### config.mk
export PLATFORM = asap7
export DESIGN_NAME = dma_mc_engine
export DESIGN_NICKNAME = d
export VERILOG_FILES = /design/src/rtl/dma_mc_engine.sv
export SDC_FILE = /design/constraint.sdc
export NUM_CORES = 1
export LEC_CHECK = 0
export BUFFER_PORTS_ARGS = -buffer_cell BUFx2_ASAP7_75t_R
export CAP_MARGIN = 20
export CORE_ASPECT_RATIO = 0.5
export CORE_MARGIN = 1.5
export CORE_UTILIZATION = 63
export CORNER = BC
export CTS_BUF_LIST = BUFx8_ASAP7_75t_R
export DETAILED_ROUTE_END_ITERATION = 10
export PLACE_DENSITY_LB_ADDON = 0.05
export REMOVE_ABC_BUFFERS = 1
export SLEW_MARGIN = 10
export SYNTH_ARGS = -nofsm -noshare
export SYNTH_HDL_FRONTEND = slang
export SYNTH_SLANG_ARGS = --single-unit
### constraint.sdc
# times in ps, capacitances in fF
create_clock -name clk -period 596 [get_ports clk]
set_clock_uncertainty 5 [all_clocks]
set_input_delay 59.6 -clock clk [delete_from_list [all_inputs] [get_ports clk]]
set_output_delay 59.6 -clock clk [all_outputs]
set_load 2 [all_outputs]
### src/rtl/dma_mc_engine.sv
// Multi-channel word-copy DMA over one AXI-Lite master.
// Channels are served round-robin, one word per grant.
module dma_mc_engine #(
  parameter int NUM_CH     = 4,
  parameter int ADDR_WIDTH = 32,
  parameter int DATA_WIDTH = 32,
  parameter int LEN_WIDTH  = 16
) (
  input  logic                         clk,
  input  logic                         rstn,
  input  logic [NUM_CH-1:0]            ch_start,
  input  logic [NUM_CH*ADDR_WIDTH-1:0] ch_src_addr,
  input  logic [NUM_CH*ADDR_WIDTH-1:0] ch_dst_addr,
  input  logic [NUM_CH*LEN_WIDTH-1:0]  ch_len,
  output logic [NUM_CH-1:0]            ch_busy,
  output logic [NUM_CH-1:0]            ch_done,
  output logic [NUM_CH-1:0]            ch_err,
  output logic [ADDR_WIDTH-1:0]        m_awaddr,
  output logic                         m_awvalid,
  input  logic                         m_awready,
  output logic [DATA_WIDTH-1:0]        m_wdata,
  output logic [DATA_WIDTH/8-1:0]      m_wstrb,
  output logic                         m_wvalid,
  input  logic                         m_wready,
  input  logic [1:0]                   m_bresp,
  input  logic                         m_bvalid,
  output logic                         m_bready,
  output logic [ADDR_WIDTH-1:0]        m_araddr,
  output logic                         m_arvalid,
  input  logic                         m_arready,
  input  logic [DATA_WIDTH-1:0]        m_rdata,
  input  logic [1:0]                   m_rresp,
  input  logic                         m_rvalid,
  output logic                         m_rready
);

  localparam int CW = (NUM_CH > 1) ? $clog2(NUM_CH) : 1;
  localparam logic [ADDR_WIDTH-1:0] STEP =
    ADDR_WIDTH'(DATA_WIDTH / 8);

  typedef enum logic [2:0] {
    IDLE, RD_A, RD_D, WR, WR_B
  } state_t;

  state_t                state;
  logic [CW-1:0]         rr;
  logic [CW-1:0]         g;
  logic [NUM_CH-1:0]     busy_q;
  logic [NUM_CH-1:0]     done_q;
  logic [NUM_CH-1:0]     err_q;
  logic [ADDR_WIDTH-1:0] src_q [NUM_CH];
  logic [ADDR_WIDTH-1:0] dst_q [NUM_CH];
  logic [LEN_WIDTH-1:0]  rem_q [NUM_CH];

  logic [CW-1:0] nxt;
  logic [CW-1:0] idx;
  logic          has_req;
  logic          aw_fin;
  logic          w_fin;

  assign ch_busy = busy_q;
  assign ch_done = done_q;
  assign ch_err  = err_q;

  // first busy channel after the last grant
  always_comb begin
    nxt     = rr;
    idx     = '0;
    has_req = 1'b0;
    for (int k = 1; k <= NUM_CH; k++) begin
      idx = CW'((int'(rr) + k) % NUM_CH);
      if (!has_req && busy_q[idx]) begin
        nxt     = idx;
        has_req = 1'b1;
      end
    end
  end

  assign aw_fin = !m_awvalid || m_awready;
  assign w_fin  = !m_wvalid || m_wready;

  always_ff @(posedge clk) begin
    if (!rstn) begin
      state     <= IDLE;
      rr        <= CW'(NUM_CH - 1);
      g         <= '0;
      busy_q    <= '0;
      done_q    <= '0;
      err_q     <= '0;
      m_araddr  <= '0;
      m_arvalid <= 1'b0;
      m_rready  <= 1'b0;
      m_awaddr  <= '0;
      m_awvalid <= 1'b0;
      m_wdata   <= '0;
      m_wstrb   <= '0;
      m_wvalid  <= 1'b0;
      m_bready  <= 1'b0;
      for (int i = 0; i < NUM_CH; i++) begin
        src_q[i] <= '0;
        dst_q[i] <= '0;
        rem_q[i] <= '0;
      end
    end else begin
      unique case (state)
        IDLE: begin
          if (has_req) begin
            g         <= nxt;
            rr        <= nxt;
            m_araddr  <= src_q[nxt];
            m_arvalid <= 1'b1;
            state     <= RD_A;
          end
        end
        RD_A: begin
          if (m_arready) begin
            m_arvalid <= 1'b0;
            m_rready  <= 1'b1;
            state     <= RD_D;
          end
        end
        RD_D: begin
          if (m_rvalid) begin
            m_rready <= 1'b0;
            if (m_rresp != 2'b00) begin
              err_q[g]  <= 1'b1;
              done_q[g] <= 1'b1;
              busy_q[g] <= 1'b0;
              state     <= IDLE;
            end else begin
              m_wdata   <= m_rdata;
              m_wstrb   <= '1;
              m_awaddr  <= dst_q[g];
              m_awvalid <= 1'b1;
              m_wvalid  <= 1'b1;
              state     <= WR;
            end
          end
        end
        WR: begin
          if (m_awvalid && m_awready) m_awvalid <= 1'b0;
          if (m_wvalid && m_wready) m_wvalid <= 1'b0;
          if (aw_fin && w_fin) begin
            m_bready <= 1'b1;
            state    <= WR_B;
          end
        end
        WR_B: begin
          if (m_bvalid) begin
            m_bready <= 1'b0;
            state    <= IDLE;
            if (m_bresp != 2'b00) begin
              err_q[g]  <= 1'b1;
              done_q[g] <= 1'b1;
              busy_q[g] <= 1'b0;
            end else begin
              src_q[g] <= src_q[g] + STEP;
              dst_q[g] <= dst_q[g] + STEP;
              rem_q[g] <= rem_q[g] - 1'b1;
              if (rem_q[g] == LEN_WIDTH'(1)) begin
                busy_q[g] <= 1'b0;
                done_q[g] <= 1'b1;
              end
            end
          end
        end
        default: state <= IDLE;
      endcase
      // busy channels ignore start, so this never races the FSM
      for (int i = 0; i < NUM_CH; i++) begin
        if (ch_start[i] && !busy_q[i]) begin
          src_q[i]  <= ch_src_addr[i*ADDR_WIDTH +: ADDR_WIDTH];
          dst_q[i]  <= ch_dst_addr[i*ADDR_WIDTH +: ADDR_WIDTH];
          rem_q[i]  <= ch_len[i*LEN_WIDTH +: LEN_WIDTH];
          err_q[i]  <= 1'b0;
          done_q[i] <= (ch_len[i*LEN_WIDTH +: LEN_WIDTH] == '0);
          busy_q[i] <= (ch_len[i*LEN_WIDTH +: LEN_WIDTH] != '0);
        end
      end
    end
  end

endmodule

### asap7_excerpts/config.mk
# From asap7/config.mk (excerpt)
# A value set with ?= is a default, which the design's own settings replace.
export DONT_USE_CELLS          = *x1p*_ASAP7* *xp*_ASAP7*
export DONT_USE_CELLS          += SDF* ICG*
export MIN_ROUTING_LAYER       ?= M2
export MIN_CLK_ROUTING_LAYER   ?= M4
export MAX_ROUTING_LAYER       ?= M7
### asap7_excerpts/tech.lef
# From asap7/lef/asap7_tech_1x_201209.lef (excerpt)
LAYER M1
  TYPE ROUTING ;
  DIRECTION VERTICAL ;
  PITCH 0.036 ;
  WIDTH 0.018 ;
END M1
LAYER M2
  TYPE ROUTING ;
  DIRECTION HORIZONTAL ;
  WIDTH 0.018 ;
  PITCH 0.045 0.036 ;
END M2
LAYER M3
  TYPE ROUTING ;
  DIRECTION VERTICAL ;
  PITCH 0.036 ;
  WIDTH 0.018 ;
END M3
LAYER M4
  TYPE ROUTING ;
  DIRECTION HORIZONTAL ;
  PITCH 0.048 ;
  WIDTH 0.024 ;
END M4
LAYER M5
  TYPE ROUTING ;
  DIRECTION VERTICAL ;
  PITCH 0.048 ;
  WIDTH 0.024 ;
END M5
LAYER M6
  TYPE ROUTING ;
  DIRECTION HORIZONTAL ;
  PITCH 0.064 ;
  WIDTH 0.032 ;
END M6
LAYER M7
  TYPE ROUTING ;
  DIRECTION VERTICAL ;
  PITCH 0.064 ;
  WIDTH 0.032 ;
  TYPE ROUTING ;
  DIRECTION VERTICAL ;
END M7
# From asap7/lef/asap7sc7p5t_28_R_1x_220121a.lef (excerpt)
SITE asap7sc7p5t
  CLASS CORE ;
  SIZE 0.054 BY 0.270 ;
END asap7sc7p5t
### asap7_excerpts/setRC.tcl
# From asap7/setRC.tcl (excerpt)
# Resistance in kohm and capacitance in fF, per um of wire. Final timing uses extracted values instead.
set_layer_rc -layer M2 -resistance 4.62311E-02 -capacitance 1.84542E-01
set_layer_rc -layer M3 -resistance 3.63251E-02 -capacitance 1.53955E-01
set_layer_rc -layer M4 -resistance 2.03083E-02 -capacitance 1.89434E-01
set_layer_rc -layer M5 -resistance 1.93005E-02 -capacitance 1.71593E-01
set_layer_rc -layer M6 -resistance 1.18619E-02 -capacitance 1.76146E-01
set_layer_rc -layer M7 -resistance 1.25311E-02 -capacitance 1.47030E-01
set_wire_rc -signal -resistance 3.23151E-02 -capacitance 1.73323E-01
set_wire_rc -clock -resistance 5.13971E-02 -capacitance 1.44549E-01
### asap7_excerpts/cells.lib
/* Parts of the Liberty data used for synthesis and timing (excerpt, values as in the source).
   Cells: for some kinds of gate, the type with the most total area after synthesis of the first
   run. It also covers part of the worst setup path after layout of the first run. Some of that
   path's arcs have their delay table, in full. Units and nominal conditions, the same in each file,
   are given once. Everything else is left out. */
/* asap7/lib/NLDM/asap7sc7p5t_AO_RVT_FF_nldm_211120.lib.gz */
library (asap7sc7p5t_AO_RVT_FF_nldm_211120) {
  delay_model : table_lookup;
  capacitive_load_unit (1,ff);
  leakage_power_unit : "1pW";
  time_unit : "1ps";
  voltage_unit : "1V";
  nom_temperature : 0;
  nom_voltage : 0.77;
  operating_conditions (PVT_0P77V_0C) {
    process : 1;
    temperature : 0;
    voltage : 0.77;
  }
  cell (AO222x2_ASAP7_75t_R) {
    area : 0.17496;
    leakage_power () {
      value : 140.366;
    }
    pin (Y) {
      direction : output;
      function : "(A1 * A2) + (B1 * B2) + (C1 * C2)";
    }
    pin (A1) {
      direction : input;
      capacitance : 0.612009;
      rise_capacitance : 0.604263;
      fall_capacitance : 0.612009;
    }
    pin (A2) {
      direction : input;
      capacitance : 0.577875;
      rise_capacitance : 0.577875;
      fall_capacitance : 0.577731;
    }
    pin (B1) {
      direction : input;
      capacitance : 0.608173;
      rise_capacitance : 0.601094;
      fall_capacitance : 0.608173;
    }
    pin (B2) {
      direction : input;
      capacitance : 0.561761;
      rise_capacitance : 0.561761;
      fall_capacitance : 0.56087;
    }
    pin (C1) {
      direction : input;
      capacitance : 0.652363;
      rise_capacitance : 0.652363;
      fall_capacitance : 0.652259;
    }
    pin (C2) {
      direction : input;
      capacitance : 0.609353;
      rise_capacitance : 0.609353;
      fall_capacitance : 0.602179;
    }
  }
}
/* asap7/lib/NLDM/asap7sc7p5t_INVBUF_RVT_FF_nldm_220122.lib.gz */
library (asap7sc7p5t_INVBUF_RVT_FF_nldm_211120) {
  lu_table_template (delay_template_7x7_x1) {
    variable_1 : input_net_transition;
    variable_2 : total_output_net_capacitance;
  }
  cell (BUFx6f_ASAP7_75t_R) {
    area : 0.1458;
    pin (Y) {
      direction : output;
      function : "A";
      timing () {
        related_pin : "A";
        timing_sense : positive_unate;
        timing_type : combinational;
        cell_fall (delay_template_7x7_x1) {
          index_1 ("5, 10, 20, 40, 80, 160, 320");
          index_2 ("2.88, 5.76, 11.52, 23.04, 46.08, 92.16, 184.32");
          values ( \
            "11.6621, 13.293, 16.0337, 20.8956, 30.1405, 48.369, 84.7359", \
            "13.3651, 14.9841, 17.745, 22.5971, 31.841, 50.0699, 86.4332", \
            "16.4406, 18.0847, 20.795, 25.6444, 34.9128, 53.1437, 89.5148", \
            "20.8547, 22.59, 25.426, 30.38, 39.6808, 57.9089, 94.2168", \
            "27.0463, 28.9333, 31.9833, 37.1106, 46.4456, 64.7215, 101.006", \
            "35.7222, 37.8226, 41.1084, 46.4533, 55.8543, 74.0139, 110.301", \
            "48.2373, 50.5824, 54.2681, 60.1279, 69.7688, 87.9994, 124.265" \
          );
        }
      }
    }
    pin (A) {
      direction : input;
      capacitance : 1.33316;
      rise_capacitance : 1.33316;
      fall_capacitance : 1.32962;
    }
  }
}
/* asap7/lib/NLDM/asap7sc7p5t_OA_RVT_FF_nldm_211120.lib.gz */
library (asap7sc7p5t_OA_RVT_FF_nldm_211120) {
  cell (OA211x2_ASAP7_75t_R) {
    area : 0.11664;
    leakage_power () {
      value : 109.87;
    }
    pin (Y) {
      direction : output;
      function : "(A1 * B * C) + (A2 * B * C)";
    }
    pin (A1) {
      direction : input;
      capacitance : 0.541166;
      rise_capacitance : 0.536639;
      fall_capacitance : 0.541166;
    }
    pin (A2) {
      direction : input;
      capacitance : 0.570419;
      rise_capacitance : 0.570067;
      fall_capacitance : 0.570419;
    }
    pin (B) {
      direction : input;
      capacitance : 0.437017;
      rise_capacitance : 0.437017;
      fall_capacitance : 0.430291;
    }
    pin (C) {
      direction : input;
      capacitance : 0.447261;
      rise_capacitance : 0.447261;
      fall_capacitance : 0.439142;
    }
  }
}
/* asap7/lib/NLDM/asap7sc7p5t_SEQ_RVT_FF_nldm_220123.lib */
library (asap7sc7p5t_SEQ_RVT_FF_nldm_220123) {
  lu_table_template (delay_template_7x7) {
    variable_1 : input_net_transition;
    variable_2 : total_output_net_capacitance;
  }
  cell (DFFHQNx1_ASAP7_75t_R) {
    area : 0.2916;
    leakage_power () {
      value : 150.698;
    }
    pin (QN) {
      direction : output;
      function : "IQN";
    }
    pin (CLK) {
      direction : input;
      capacitance : 0.52201;
      rise_capacitance : 0.517449;
      fall_capacitance : 0.52201;
    }
    pin (D) {
      direction : input;
      capacitance : 0.62135;
      rise_capacitance : 0.62135;
      fall_capacitance : 0.619256;
    }
    ff (IQN,IQNN) {
      clocked_on : "CLK";
      next_state : "!D";
    }
  }
  cell (DFFHQNx3_ASAP7_75t_R) {
    area : 0.32076;
    pin (QN) {
      direction : output;
      function : "IQN";
      timing () {
        related_pin : "CLK";
        timing_sense : non_unate;
        timing_type : rising_edge;
        cell_fall (delay_template_7x7) {
          index_1 ("5, 10, 20, 40, 80, 160, 320");
          index_2 ("1.44, 2.88, 5.76, 11.52, 23.04, 46.08, 92.16");
          values ( \
            "45.9296, 49.1891, 54.5272, 62.8761, 75.4784, 96.2935, 133.719", \
            "47.4838, 50.7415, 56.0784, 64.429, 77.0307, 97.8487, 135.27", \
            "50.23, 53.4892, 58.8273, 67.1793, 79.7628, 100.596, 138.019", \
            "54.1743, 57.4321, 62.7642, 71.1176, 83.7123, 104.538, 141.963", \
            "59.3626, 62.6283, 67.9626, 76.3194, 88.9156, 109.748, 147.173", \
            "65.972, 69.2251, 74.5585, 82.9067, 95.5127, 116.288, 153.735", \
            "74.0759, 77.332, 82.6652, 91.0135, 103.606, 124.422, 161.846" \
          );
        }
      }
    }
    pin (CLK) {
      direction : input;
      capacitance : 0.522174;
      rise_capacitance : 0.518012;
      fall_capacitance : 0.522174;
    }
    pin (D) {
      direction : input;
      capacitance : 0.621641;
      rise_capacitance : 0.621641;
      fall_capacitance : 0.619516;
    }
    ff (IQN,IQNN) {
      clocked_on : "CLK";
      next_state : "!D";
    }
  }
}
### Yosys cells after proc, flatten, opt, wreduce, memory -nomap -nowiden

Memories as Yosys holds them, arrays and structs flattened. A register that Yosys moved wholly into a read port is not among the register bits.
Index checks and enable logic that the tools add are counted.

* $lt $le $gt $ge: 6
* reductions and logical operators: 60
* equal/unequal tests: 43
* bitwise logic cells: 54
* add/subtract/negate cells: 7
* mux-type cells: 101

Operators with widths (number)
* two-way mux 32 bit: 8
* adder 32 x 3 -> 32 bit, second input constant: 2
* zero test 16 bit: 4
* two-way mux 16 bit: 4
* nonzero test 16 bit: 4
* two-way mux 4 bit: 14
* two-way mux 1 bit: 45
* inequality test 3 bit, second input constant: 12
* AND reduction 5 bit: 6
* AND 1 bit: 24
* equality test 2 bit, second input constant: 12
* case mux 4 bit (2 select lines): 3
* two-way mux 2 bit: 11
* inequality test 2 bit, second input constant: 10
* equality test 16 x 1 -> 1 bit, second input constant: 1
* inequality test 4 bit, second input constant: 4
* subtractor 16 x 1 -> 16 bit, second input constant: 1
* less-than comparator 2 x 3 -> 1 bit, second input constant: 5
* two-way mux 3 bit: 5
* case mux 3 bit (5 select lines): 1
* NOT 1 bit: 14
* nonzero test 2 bit: 7
* bitwise OR 1 bit: 12
* AND reduction 3 bit: 4
* 20 further kinds: 58

* memories: 3
* logic and storage cells: 297
* output and inout port bits: 117
* memory bits (writable): 320
* register bits: 89
* input port bits: 367

Memory list
* dst_q: words 4, width 32, read ports 1, clocked after memory_dff 1, write ports 5, RTL line 52 `logic [ADDR_WIDTH-1:0] dst_q [NUM_CH];`
* src_q: words 4, width 32, read ports 2, clocked after memory_dff 2, write ports 5, RTL line 51 `logic [ADDR_WIDTH-1:0] src_q [NUM_CH];`
* rem_q: words 4, width 16, read ports 1, clocked after memory_dff 1, write ports 5, RTL line 53 `logic [LEN_WIDTH-1:0] rem_q [NUM_CH];`

### Logic depth before layout (Yosys ltp)

Gate-level depths: netlist of the first run.

* word-level depth: 16
* gate-level depth with buffers: 11
* mapped depth without buffers: 7

### Least setup slack after synthesis of the first run

Ideal clock, no wire load.

* path kind: input to register
* start point: in rstn
* end point: mem src_q[0][24]
* cell stages on the path: 11
* library setup time: 10.1 ps
* path slack: 285.1 ps
* arrival time: 295.8 ps
* required time: 580.9 ps
* buffers on the path: 5
* cell sequence: BUFx2 -> AND3x1 -> BUFx2 -> AND3x1 -> OR3x1 -> OR3x1 -> AND3x1 -> BUFx2 -> BUFx2 -> BUFx2 -> AO222x2

RTL lines
* start: declaration: RTL line 10 `input logic rstn,`
* end: declaration: RTL line 51

### Use of the excerpt's cells after synthesis of the first run

Cells by type
* DFFHQNx1: number 443, area 129.179 µm²
* AO222x2: number 273, area 47.764 µm²
* OA211x2: number 281, area 32.776 µm²
* BUFx6f: number 6, area 0.875 µm²
* other types (38): number 1606, area 134.457 µm²
* total: number 2609, area 345.050 µm²

### Worst setup path after layout of the first run, arc by arc

Extracted parasitics: loads include the wires, and delays are computed at the effective capacitance, not at the whole load.

* path kind: register to register
* launch clock arrival: 66.7 ps

Arcs
* DFFHQNx3: pins CLK to QN, transitions rise to fall, input wire delay 0.0 ps, input transition 12.8 ps, fanout 19, output load 19.44 fF, arc delay 71.7 ps
* BUFx6f: pins A to Y, transitions fall to fall, input wire delay 5.3 ps, input transition 58.1 ps, fanout 84, output load 85.15 fF, arc delay 36.0 ps
* BUFx3: pins A to Y, transitions fall to fall, input wire delay 76.2 ps, input transition 242.3 ps, fanout 31, output load 30.00 fF, arc delay 63.7 ps
* AND2x2: pins B to Y, transitions fall to fall, input wire delay 10.7 ps, input transition 69.6 ps, fanout 1, output load 0.98 fF, arc delay 27.8 ps
* AO211x2: pins B to Y, transitions fall to fall, input wire delay 0.1 ps, input transition 8.2 ps, fanout 2, output load 2.50 fF, arc delay 19.4 ps
* AOI22x1: pins A1 to Y, transitions fall to rise, input wire delay 0.2 ps, input transition 13.4 ps, fanout 5, output load 3.93 fF, arc delay 19.7 ps
* AND3x1: pins B to Y, transitions rise to rise, input wire delay 0.2 ps, input transition 30.7 ps, fanout 4, output load 4.46 fF, arc delay 32.4 ps
* AND4x1: pins C to Y, transitions rise to rise, input wire delay 0.4 ps, input transition 32.3 ps, fanout 2, output load 2.22 fF, arc delay 30.3 ps
* XOR2x2: pins B to Y, transitions rise to rise, input wire delay 0.3 ps, input transition 20.9 ps, fanout 4, output load 3.23 fF, arc delay 31.6 ps
* AO222x2: pins B1 to Y, transitions rise to rise, input wire delay 0.5 ps, input transition 14.6 ps, fanout 1, output load 0.69 fF, arc delay 20.4 ps

* arrival time: 513.5 ps
* required time: 647.0 ps
* path slack: 133.5 ps

==> results by group, run 1 <==
Setup path
  • Cell count along the critical path: 9
  • Critical-path top delay cell: DFFHQNx3
  • Worst Path Required: 647 ps
  • Worst-path maximum fanout: between 80 and 90
  • Reg2reg path depth: 9
  • Family with the most delay on the worst path: buffers and inverters
  • Reg2reg setup slack: 133 ps
  • Critical Path Max Stage Delay: 72 ps
  • CP bufs+invs: 2
  • Crit path capture: src_q[0][27]
  • Critical Path Start Type: register
  • Worst R2R End: src_q[0][27]
  • Critical-path cell list: BUFx6f -> BUFx3 -> AND2x2 -> AO211x2 -> AOI22x1 -> AND3x1 -> AND4x1 -> XOR2x2 -> AO222x2
  • Worst setup EP type: register
  • Crit path DAT: 513 ps
  • CP Class: reg -> reg

Synthesis
  • Netlist cell types: 42
  • Post-Syn Area: about 350 µm²
  • Synth Warn #: 1
  • Post-Syn Instances: 2609
  • Ys flop type: DFFHQNx1
  • Avg Inst Size Synth: 0.1323 µm²
  • Asr flop ratio synth: 0%
  • Yosys reg bits: between 400 and 500
  • Seq/Total Area, Yosys: 37.44%

Hold path
  • Worst hold path class: in -> reg

Global routing
  • Largest net degree at the start of global routing: 105
  • Global-route wire length before repair: 14390 µm
  • Congestion Overflow GR: 0
  • Total GRT Usage: between 10% and 20%
  • Vias in the first global route: 25.58k

Floorplanning
  • Core area: 535.4 µm²
  • Row count: 60
  • Initial cell density of the core: 64.45%
  • Die area: 705.6 µm²
  • Die span in y: 19.55 µm
  • Die span in x: about 36 µm
  • I/O pin total: ~480

Routing
  • Routed WL per cell: 3.183 µm
  • Detail Route Antenna Nets: 0
  • Via count: 29.00k
  • DRC Markers: 0
  • Number of vias per cell: around 9.3
  • DR iter-0 viols: about 1k
  • Pre-Repair DR Iteration Count: 4
  • Final wirelength: 9905 µm

Final layout
  • Final std cells w/o fill: 3112
  • Share of layout cells above drive strength 1: 45.39%
  • Area Overhead vs Synth: 10.48%
  • Final net count: approximately 3.3k
  • Filler cells: about 2.9k
  • Post-route cell area: 381.2 µm²
  • Ant diodes: 0
  • Final Util: 71.20%

Placement
  • PortBufs: 483
  • GPL Wtd Cong: 0.5962
  • Detail Placement HPWL: 6379 µm
  • Placed instance area: 369.0 µm²
  • Placed Instances: 3025

CTS
  • CTS sink cnt: between 400 and 500
  • CTS Buf Count: 46
  • Reg clk slew, reported paths: 15 ps
  • Hold-fix buffers, CTS: 3
  • Post-CTS Repair Setup Buffers: 0
  • PostCTS Resize Cnt: 0
  • CTS tree: done
  • Htree depth: 2
  • Root Driver: BUFx8
  • Worst-Skew Late Latency: 68 ps
  • Max Buffers Root-to-Sink: 3

Timing
  • RSZ-0062 raised after global routing: false
  • Slew Viols, Final: 0
  • Worst Tran Pin Value: 299.5 ps
  • Fraction of the cycle the final worst path needs: between 70% and 80%
  • Worst slew margin: under 10%
  • Setup violators final: 0
  • Hold Violations, Final: 0
  • Max Fclk: 2162 MHz
  • Min Hold Slack: 3.871 ps
  • Post-layout min period: 462.5 ps

Power and ir drop
  • Worst vdd ir: roughly 5400 µV
  • Leak: 0.2454 µW
  • Total power: 4553 µW
  • Pwr per Cell Area: 11940 mW/mm²

Job
  • Max cap viols: 0

Status
  • Status: completed
==> cell usage after synthesis, types with 4 or more instances <==
| master | instances | share of area [%] |
|---|---|---|
| AO31x2 | 20 | 1.4 |
| INVx1 | 453 | 5.7 |
| DFFHQNx1 | 443 | 37 |
| AND2x2 | 46 | 1.2 |
| NAND3x1 | 9 | 0.42 |
| OA21x2 | 17 | 0.50 |
| OR2x2 | 35 | 0.89 |
| AOI211x1 | 5 | 0.25 |
| OA211x2 | 281 | 9.5 |
| NOR2x1 | 58 | 1.5 |
| AOI21x1 | 17 | 0.57 |
| XNOR2x2 | 23 | 1.1 |
| OAI21x1 | 13 | 0.44 |
| AO21x1 | 165 | 4.2 |
| AND3x1 | 48 | 1.2 |
| XOR2x2 | 21 | 0.98 |
| AO22x1 | 7 | 0.27 |
| BUFx6f | 6 | 0.25 |
| OA22x2 | 4 | 0.17 |
| NAND2x1 | 213 | 5.4 |
| AO32x1 | 40 | 1.4 |
| OR5x1 | 14 | 0.47 |
| BUFx2 | 221 | 4.7 |
| OR4x1 | 19 | 0.56 |
| AO211x2 | 20 | 1.4 |
| AND4x1 | 37 | 1.1 |
| AOI22x1 | 5 | 0.21 |
| AO222x2 | 273 | 14 |
| BUFx3 | 9 | 0.23 |
| OA222x2 | 9 | 0.46 |
| OR3x1 | 56 | 1.4 |
==> report_power, final <==
part | internal (µW) | switching [µW]
sequential | 1340 | 93.9
combinational | 1040 | 1200
clock | 468 | 408
total | 2850 | 1710
==> how the worst min path moves through the flow <==
stage	start	cells past startpoint	end	slack, ps
detailed placement	m_wstrb[0]	1	m_wstrb[0]	32
CTS	ch_dst_addr[35]	2	dst_q[1][3]	0.6
global route	ch_len[51]	2	rem_q[3][3]	0.1
floorplan	m_wstrb[0]	1	m_wstrb[0]	31
finish	ch_src_addr[35]	2	src_q[1][3]	4
global placement	m_wstrb[0]	1	m_wstrb[0]	32
==> registers in the layout (all words and copies together), names as in the netlist, named ones only <==
signal / count
state: 3
ch_done: 4
m_wstrb: 1
m_awaddr: 32
m_arvalid: 1
src_q: 128
rem_q: 64
dst_q: 128
ch_err: 4
m_rready: 1
rr: 2
ch_busy: 4
m_araddr: 32
m_bready: 1
m_wvalid: 1
g: 2
m_wdata: 32
m_awvalid: 1
==> through the flow <==
step,setup WS (ps),setup TNS [ps]
5_1_grt,148.7,0
2_1_floorplan,-605.1,-146423
6_report,133.5,0
3_3_place_gp,158.9,0
4_1_cts,179.9,0
3_5_place_dp,161.0,0
==> cell usage in the layout (no fill, tap or decap), types with 4 or more instances in the layout <==
| cell type | instances |
|---|---|
| AO22x1 | 7 |
| BUFx8 | 61 |
| INVx1 | 473 |
| NAND3x1 | 9 |
| AO211x2 | 20 |
| OAI21x1 | 13 |
| BUFx3 | 17 |
| BUFx6f | 6 |
| AND3x1 | 38 |
| OR4x1 | 19 |
| OA21x2 | 17 |
| OA222x2 | 9 |
| AOI21x1 | 17 |
| AND2x2 | 46 |
| OR2x2 | 35 |
| AO31x2 | 20 |
| BUFx2 | 485 |
| AND4x1 | 34 |
| OR5x1 | 14 |
| OR3x1 | 56 |
| AOI22x1 | 5 |
| AO222x2 | 273 |
| AND3x2 | 10 |
| AOI211x1 | 5 |
| AO21x1 | 165 |
| OA211x2 | 281 |
| XNOR2x2 | 23 |
| AO32x1 | 40 |
| XOR2x2 | 21 |
| DFFHQNx1 | 441 |
| OA22x2 | 4 |
| NOR2x1 | 58 |
| NAND2x1 | 212 |
==> logic make-up after synthesis <==
group / Yosys count / synth area share [%]
simple gates: 542 / 14.41
flops: 443 / 37.44
compound gates: 881 / 34.72
xor+xnor: 47 / 2.197
buf+inv: 696 / 11.24
==> per-layer routing <==
metal / up-vias / global-route usage (%) / wire length (µm)
M6: 4 / 0 / 7
M2: 15281 / 35.02 / 3053
M7: - / 0.1034 / 8
M4: 556 / 4.285 / 1492
M3: 2908 / 32.91 / 4705
M1: 10236 / - / -
M5: 13 / 5.478 / 636
==> final cells by class <==
type	count	area [µm²]	share of cell area, %
Timing Repair Buffer	511	38.68	10.15
Clock inverter	22	0.9914	0.2601
Tap cell	151	4.403	1.155
Multi-Input combinational cell	1470	177.4	46.53
Clock buffer	61	10.67	2.800
Inverter	454	19.87	5.213
Sequential cell	443	129.2	33.90
Note: power is estimated with default switching activity, not from simulation.
==> run 2, diff against run 1 <==
ABC_AREA = 1   (was default)
CORE_UTILIZATION = 60   (was 63)
clock period = 460 ps   (was 596 ps; I/O delays follow)
==> results by group, run 2 <==
Status
  • Status: completed

Synthesis
  • Yosys reg bits: 443 (unchanged)
  • Synth top area share: 30.01% (-7.4 points)
  • Main area contributors after synthesis: DFFHQNx1, OAI21x1, AOI21x1
  • Asr flop ratio synth: 0% (unchanged)
  • Post-Syn Instances: 3577 (+37%)
  • Leading area contributor after synthesis: DFFHQNx1
  • Most common cell in the netlist: OAI21x1
  • Ys flop type: DFFHQNx1
  • Netlist cell types: 40 (-4.8%)
  • Seq/Total Area, Yosys: 30.01% (-7.4 points)
  • Synth Warn #: 1 (unchanged)
  • Avg Inst Size Synth: 0.1203 µm² (-9.0%)
  • Post-Syn Area: 430.4 µm² (+25%)
  • Commonest cells post-synth: OAI21x1, INVx1, DFFHQNx1

Placement
  • Placed instance area: 456.3 µm² (+24%)
  • GPL Wtd Cong: 0.5949 (-0.22%)
  • Detail Placement HPWL: 8260 µm (+29%)
  • PortBufs: 483 (unchanged)
  • Pre-CTS WS: 88.87 ps (-72.14 ps)

Setup path
  • Crit path DAT: 444 ps (-69 ps)
  • Crit path capture: src_q[3][25]
  • CP most frequent cell: NAND2x1
  • Critical Path Max Stage Delay: 76 ps (+4 ps)
  • Worst-path maximum fanout: 52 (-38%)
  • Critical Path Start Type: register
  • Worst R2R End: src_q[3][25]
  • Worst Path Required: 509 ps (-138 ps)
  • Critical-path top delay cell: DFFHQNx3
  • Reg2reg setup slack: 65 ps (-68 ps)
  • Worst setup EP type: register
  • Critical-path cell list: INVx5 -> BUFx6f -> NOR2x1 -> OAI22x1 -> NOR2x1 -> NAND2x1 -> NOR2x2 -> NAND2x2 -> INVx1 -> NAND2x1 -> NAND2x1 -> OAI21x1
  • CP Class: reg -> reg
  • Reg2reg path depth: 12 (+3)

Timing
  • Post-layout min period: 394.9 ps (-67.57 ps)
  • Slew Viols, Final: 0 (unchanged)
  • Setup violators final: 0 (unchanged)
  • Fraction of the cycle the final worst path needs: 85.86% (+8.3 points)
  • Hold Violations, Final: 0 (unchanged)
  • Worst slew margin: 20.83% (+14 points)
  • Worst Tran Pin Value: 253.4 ps (-46.13 ps)
  • Max Fclk: 2532 MHz (+17%)
  • RSZ-0062 raised after global routing: false
  • Final worst setup slack: 65.05 ps (-68.43 ps)

Routing
  • Final wirelength: 12250 µm (+24%)
  • Via count: 36.11k (+25%)
  • DRT M2 WL: 4065 µm (+33%)
  • Pre-Repair DR Iteration Count: 4 (unchanged)
  • DRC Markers: 0 (unchanged)
  • DR iter-0 viols: 456 (-55%)
  • M3 WL: 6192 µm (+32%)
  • Detail Route Antenna Nets: 0 (unchanged)
  • Routed WL per cell: 2.630 µm (-17%)
  • Number of vias per cell: 7.755 (-17%)
  • M4 Wirelength: 1393 µm (-6.6%)

Floorplanning
  • Core area: 705.2 µm² (+32%)
  • Initial cell density of the core: 61.03% (-3.4 points)
  • Die area: 896.8 µm² (+27%)
  • Die span in y: 21.94 µm (+12%)
  • Die span in x: 40.88 µm (+13%)
  • I/O pin total: 484 (unchanged)
  • Row count: 69 (+15%)

Global routing
  • Global-route wire length before repair: 18220 µm (+27%)
  • Total GRT Usage: 16.02% (+0.075 points)
  • Congestion Overflow GR: 0 (unchanged)
  • Largest net degree at the start of global routing: 151 (+44%)
  • Vias in the first global route: 33.89k (+33%)

Final layout
  • Post-route cell area: 507.1 µm² (+33%)
  • Regs by FF count: dst_q: 128 flops, src_q: 128 flops, rem_q: 64 flops
  • Ant diodes: 0 (unchanged)
  • Area Overhead vs Synth: 17.80%
  • Final net count: 4816 (+46%)
  • Most frequent cells in the layout: BUFx2, OAI21x1, INVx1
  • Share of layout cells above drive strength 1: 32.16% (-13 points)
  • Filler cells: 3796 (+33%)
  • Most common cell after layout, fill and taps aside: BUFx2

CTS
  • Root Driver: BUFx8
  • Max Buffers Root-to-Sink: 3 (unchanged)
  • Reg clk slew, reported paths: 14 ps (about the same)
  • CTS sink cnt: 443 (unchanged)
  • Worst-Skew Late Latency: 71 ps (+2 ps)
  • PostCTS Resize Cnt: 0 (unchanged)
  • CTS tree: done
  • Hold-fix buffers, CTS: 520 (+517)
  • CTS Buf Count: 48 (+4.3%)
  • Post-CTS Repair Setup Buffers: 0 (unchanged)
  • Htree depth: 2 (unchanged)

Power and ir drop
  • Pwr per Cell Area: 13920 mW/mm² (+17%)
  • Worst vdd ir: 13230 µV (+150%)
  • Leak: 0.3194 µW (+30%)
  • Total power: 7058 µW (+55%)

Hold path
  • Worst hold path class: in -> reg

Job
  • Max cap viols: 0 (unchanged)
## run 2: worst max-delay path, delay by kind of cell, from the launching register on
kind | cells | cell delay, ps
buffers and inverters | 3 | 96
AOI/OAI and AO/OA | 2 | 31
and+or+nand+nor | 7 | 126
DFF | 1 | 76
## run 2: worst min-delay path by stage
stage / endpoint / cells after the start / startpoint / slack, ps
2_1_floorplan: dst_q[3][0] / 1 / dst_q[3][0] / 28
3_3_place_gp: dst_q[3][1] / 1 / dst_q[3][1] / 29
3_5_place_dp: dst_q[3][1] / 1 / dst_q[3][1] / 29
4_1_cts: dst_q[1][27] / 5 / ch_dst_addr[59] / 0.01
5_1_grt: src_q[2][11] / 5 / ch_src_addr[75] / 2
6_report: src_q[2][11] / 5 / ch_src_addr[75] / 5
## run 2: routing by layer
| metal | global-route usage (%) | vias to the layer above | part of all wire (%) |
|---|---|---|---|
| M6 | 0 | 0 | 0 |
| M5 | 4.429 | 2 | 4.9 |
| M1 | - | 13457 | - |
| M3 | 34.98 | 2709 | 51 |
| M2 | 34.85 | 19400 | 33 |
| M7 | 0 | - | 0 |
| M4 | 3.042 | 545 | 11 |
## run 2: kinds of logic after synthesis
| logic type | synth area share [%] |
|---|---|
| compound gates | 32.17 |
| simple gates | 25.84 |
| buf+inv | 10.33 |
| flops | 30.01 |
| xor+xnor | 1.639 |
## run 2: power by group
| group | leakage [µW] | total [µW] | internal, µW | switching, µW |
|---|---|---|---|---|
| clock network | 0.0102 | 1180 | 636 | 547 |
| logic | 0.237 | 3930 | 1230 | 2690 |
| registers | 0.0722 | 1950 | 1780 | 165 |
## run 2: layout make-up
type / instances / area [µm²] / share of cell area, %
Clock buffer: 64 / 11.20 / 2.208
Timing Repair Buffer: 1075 / 81.72 / 16.12
Clock inverter: 21 / 1.006 / 0.1984
Tap cell: 173 / 5.045 / 0.9949
Inverter: 492 / 21.90 / 4.319
Sequential cell: 443 / 129.2 / 25.49
Multi-Input combinational cell: 2389 / 257.0 / 50.68
## run 2: per-stage QoR
| stage | hold slack [ps] | setup TNS (ps) | utilization [%] | cells |
|---|---|---|---|---|
| after global placement | 29.29 | 0 | 64.63 | 4047 |
| after detailed placement | 29.50 | 0 | 64.70 | 4049 |
| after floorplan | 28.39 | -262350 | - | 3324 |
| final | 5.237 | 0 | 71.90 | 4657 |
| after global routing | 2.349 | 0 | 71.90 | 4657 |
| after CTS | 0.01289 | 0 | 71.81 | 4654 |
==> run 3, diff against run 2 <==
BUFFER_PORTS_ARGS = default   (was -buffer_cell BUFx2_ASAP7_75t_R)
CORE_UTILIZATION = 65   (was 60)
DONT_BUFFER_PORTS = 1   (was default)
TNS_END_PERCENT = 100   (was default)
==> results by group, run 3 (synthesized netlist as in run 2, its figures left out) <==
Placement
  • Placed instance area: 420.7 µm² (-7.8%)
  • Detail Placement HPWL: 7940 µm (-3.9%)
  • PortBufs: 0 (-100%)
  • GPL Wtd Cong: 0.6008 (+0.99%)

Timing
  • Fraction of the cycle the final worst path needs: 80.58% (-5.3 points)
  • Setup violators final: 0 (unchanged)
  • RSZ-0062 raised after global routing: false
  • Hold Violations, Final: 0 (unchanged)
  • Slew Viols, Final: 74 (+74)
  • Post-layout min period: 370.7 ps (-24.29 ps)
  • Worst slew margin: -47.09% (-68 points)
  • Worst Tran Pin Value: 470.7 ps (+217.3 ps)
  • Min Hold Slack: 3.924 ps (-1.313 ps)
  • Setup_tns: 0 ps (unchanged)
  • Max Fclk: 2698 MHz (+6.6%)

Floorplanning
  • Core area: 647.6 µm² (-8.2%)
  • Die span in x: 39.39 µm (-3.6%)
  • Row count: 66 (-4.3%)
  • Initial cell density of the core: 66.46% (+5.4 points)
  • I/O pin total: 484 (unchanged)
  • Die span in y: 21.20 µm (-3.4%)
  • Die area: 835.0 µm² (-6.9%)

Final layout
  • Post-route cell area: 497.0 µm² (-2.0%)
  • Most common cell after layout, fill and taps aside: BUFx2
  • Filler cells: 3322 (-12%)
  • Register area: 129.2 µm² (unchanged)
  • Share of layout cells above drive strength 1: 30.02% (-2.1 points)
  • Area Overhead vs Synth: 15.46%
  • Multi-input logic area: 257.0 µm² (unchanged)
  • Final net count: 4678 (-2.9%)
  • Ant diodes: 0 (unchanged)
  • Most frequent cells in the layout: BUFx2, OAI21x1, INVx1
  • Regs by FF count: dst_q: 128 flops, src_q: 128 flops, rem_q: 64 flops

Setup path
  • CP Class: reg -> reg
  • Crit path DAT: 420 ps (-25 ps)
  • CP most frequent cell: NAND2x1
  • Crit path capture: dst_q[1][28]
  • Critical Path Max Stage Delay: 76 ps (about the same)
  • Critical Path Start Type: register
  • Worst setup EP type: register
  • Worst-path maximum fanout: 51 (-1.9%)
  • Worst R2R End: dst_q[1][28]
  • Reg2reg setup slack: 89 ps (+24 ps)
  • CP bufs+invs: 3 (unchanged)
  • Worst Path Required: 509 ps (about the same)
  • Cell count along the critical path: 13 (+1)
  • Critical-path cell list: INVx8 -> BUFx6f -> OAI21x1 -> NOR2x1 -> NOR2x1 -> NAND2x1 -> INVx1 -> NAND2x1 -> NOR2x1 -> NAND2x1 -> OR2x2 -> NAND2x1 -> OAI21x1
  • Critical-path top delay cell: DFFHQNx3
  • Family with the most delay on the worst path: simple AND/OR/NAND/NOR gates
  • Reg2reg path depth: 13 (+1)

Global routing
  • Congestion Overflow GR: 0 (unchanged)
  • Vias in the first global route: 32.34k (-4.6%)
  • Global-route wire length before repair: 17900 µm (-1.7%)
  • Total GRT Usage: 16.88% (+0.87 points)
  • Largest net degree at the start of global routing: 230 (+52%)

Routing
  • Detail Route Antenna Nets: 0 (unchanged)
  • DR iter-0 viols: 713 (+56%)
  • Number of vias per cell: 7.909 (+2.0%)
  • Final wirelength: 12240 µm (about the same)
  • Routed WL per cell: 2.713 µm (+3.1%)
  • Pre-Repair DR Iteration Count: 4 (unchanged)
  • Via count: 35.69k (-1.2%)
  • DRC Markers: 0 (unchanged)

CTS
  • Reg clk slew, reported paths: 14 ps (about the same)
  • Post-CTS Repair Setup Buffers: 0 (unchanged)
  • Hold-fix buffers, CTS: 729 (+40%)
  • CTS tree: done
  • Htree depth: 2 (unchanged)
  • CTS Buf Count: 47 (-2.1%)
  • CTS sink cnt: 443 (unchanged)
  • Max Buffers Root-to-Sink: 3 (unchanged)
  • Root Driver: BUFx8
  • Worst-Skew Late Latency: 71 ps (about the same)
  • PostCTS Resize Cnt: 0 (unchanged)

Status
  • Failing checks: max-slew violations
  • Status: finished, violations left

Power and ir drop
  • Comb power frac: 55.2% (-0.4 points)
  • Worst vdd ir: 13280 µV (+0.31%)
  • Sw frac: 48.43% (+0.16 points)
  • Sequential share of power: 27.7% (about the same)
  • Pwr per Cell Area: 14130 mW/mm² (+1.5%)
  • Leak: 0.3204 µW (+0.31%)
  • Power share of the clock group: 17.1% (+0.3 points)
  • Pint: 3621 µW (-0.81%)
  • Psw: 3400 µW (-0.18%)
  • Total power: 7022 µW (-0.51%)

Job
  • Max cap viols: 0 (unchanged)

Hold path
  • Worst hold path class: in -> reg
-- run 3: changes by cell type in the layout (fill, tap and decap cells not counted) --
cell | previous run | this run
BUFx16f | 1 | 0
BUFx2 | 1002 | 870
BUFx24 | 0 | 2
BUFx3 | 40 | 44
BUFx4 | 1 | 0
BUFx6f | 28 | 19
BUFx8 | 64 | 66
INVx2 | 18 | 16
-- run 3: area by class of cell --
class	count	area share [%]
Clock inverter	19	0.1790
Tap cell	166	0.9740
Sequential cell	443	26.01
Inverter	492	4.407
Timing Repair Buffer	938	14.41
Multi-Input combinational cell	2389	51.71
Clock buffer	66	2.324
-- run 3: layer usage --
layer  global-route usage (%)  wire length, µm  up-vias
M7                          0                0        -
M6                          0                1        0
M5                      5.351              671        4
M4                      4.666             1797      526
M3                      35.02             5944     2950
M2                      37.05             3827    19030
M1                          -                -    13182
-- run 3: worst min path at each step --
| stage | start | endpoint | slack [ps] | depth (start not counted) |
|---|---|---|---|---|
| 2_1_floorplan | dst_q[3][0] | dst_q[3][0] | 28 | 1 |
| 3_3_place_gp | dst_q[3][0] | dst_q[3][0] | 29 | 1 |
| 3_5_place_dp | dst_q[3][1] | dst_q[3][1] | 30 | 1 |
| 4_1_cts | ch_dst_addr[78] | dst_q[2][14] | -19 | 3 |
| 5_1_grt | ch_dst_addr[83] | dst_q[2][19] | 0.9 | 5 |
| 6_report | ch_len[10] | rem_q[0][10] | 4 | 5 |
-- run 3: power by group through the flow --
stage	Sequential, µW	Combinational, µW	Clock [µW]
after floorplan	2050	2930	0
after global placement	1990	3570	0
after detailed placement	1990	3600	0
after CTS	1940	3790	1190
after global routing	1950	3990	1240
final	1940	3880	1200
-- run 3: stage by stage --
stage               std cells  utilization, %  worst slack, ps
floorplan                3324               -           -766.5
global placement         3553           64.78            50.42
detailed placement       3557           64.96            84.14
CTS                      4371           75.08            81.31
global route             4513           76.74            76.66
finish                   4513           76.74            89.34
-- run 3: tightest hold or removal path, cell delays in order --
cell     delay (ps)
BUFx2            11
AND3x1           11
BUFx2            12
AOI21x1           6
OAI21x1           5
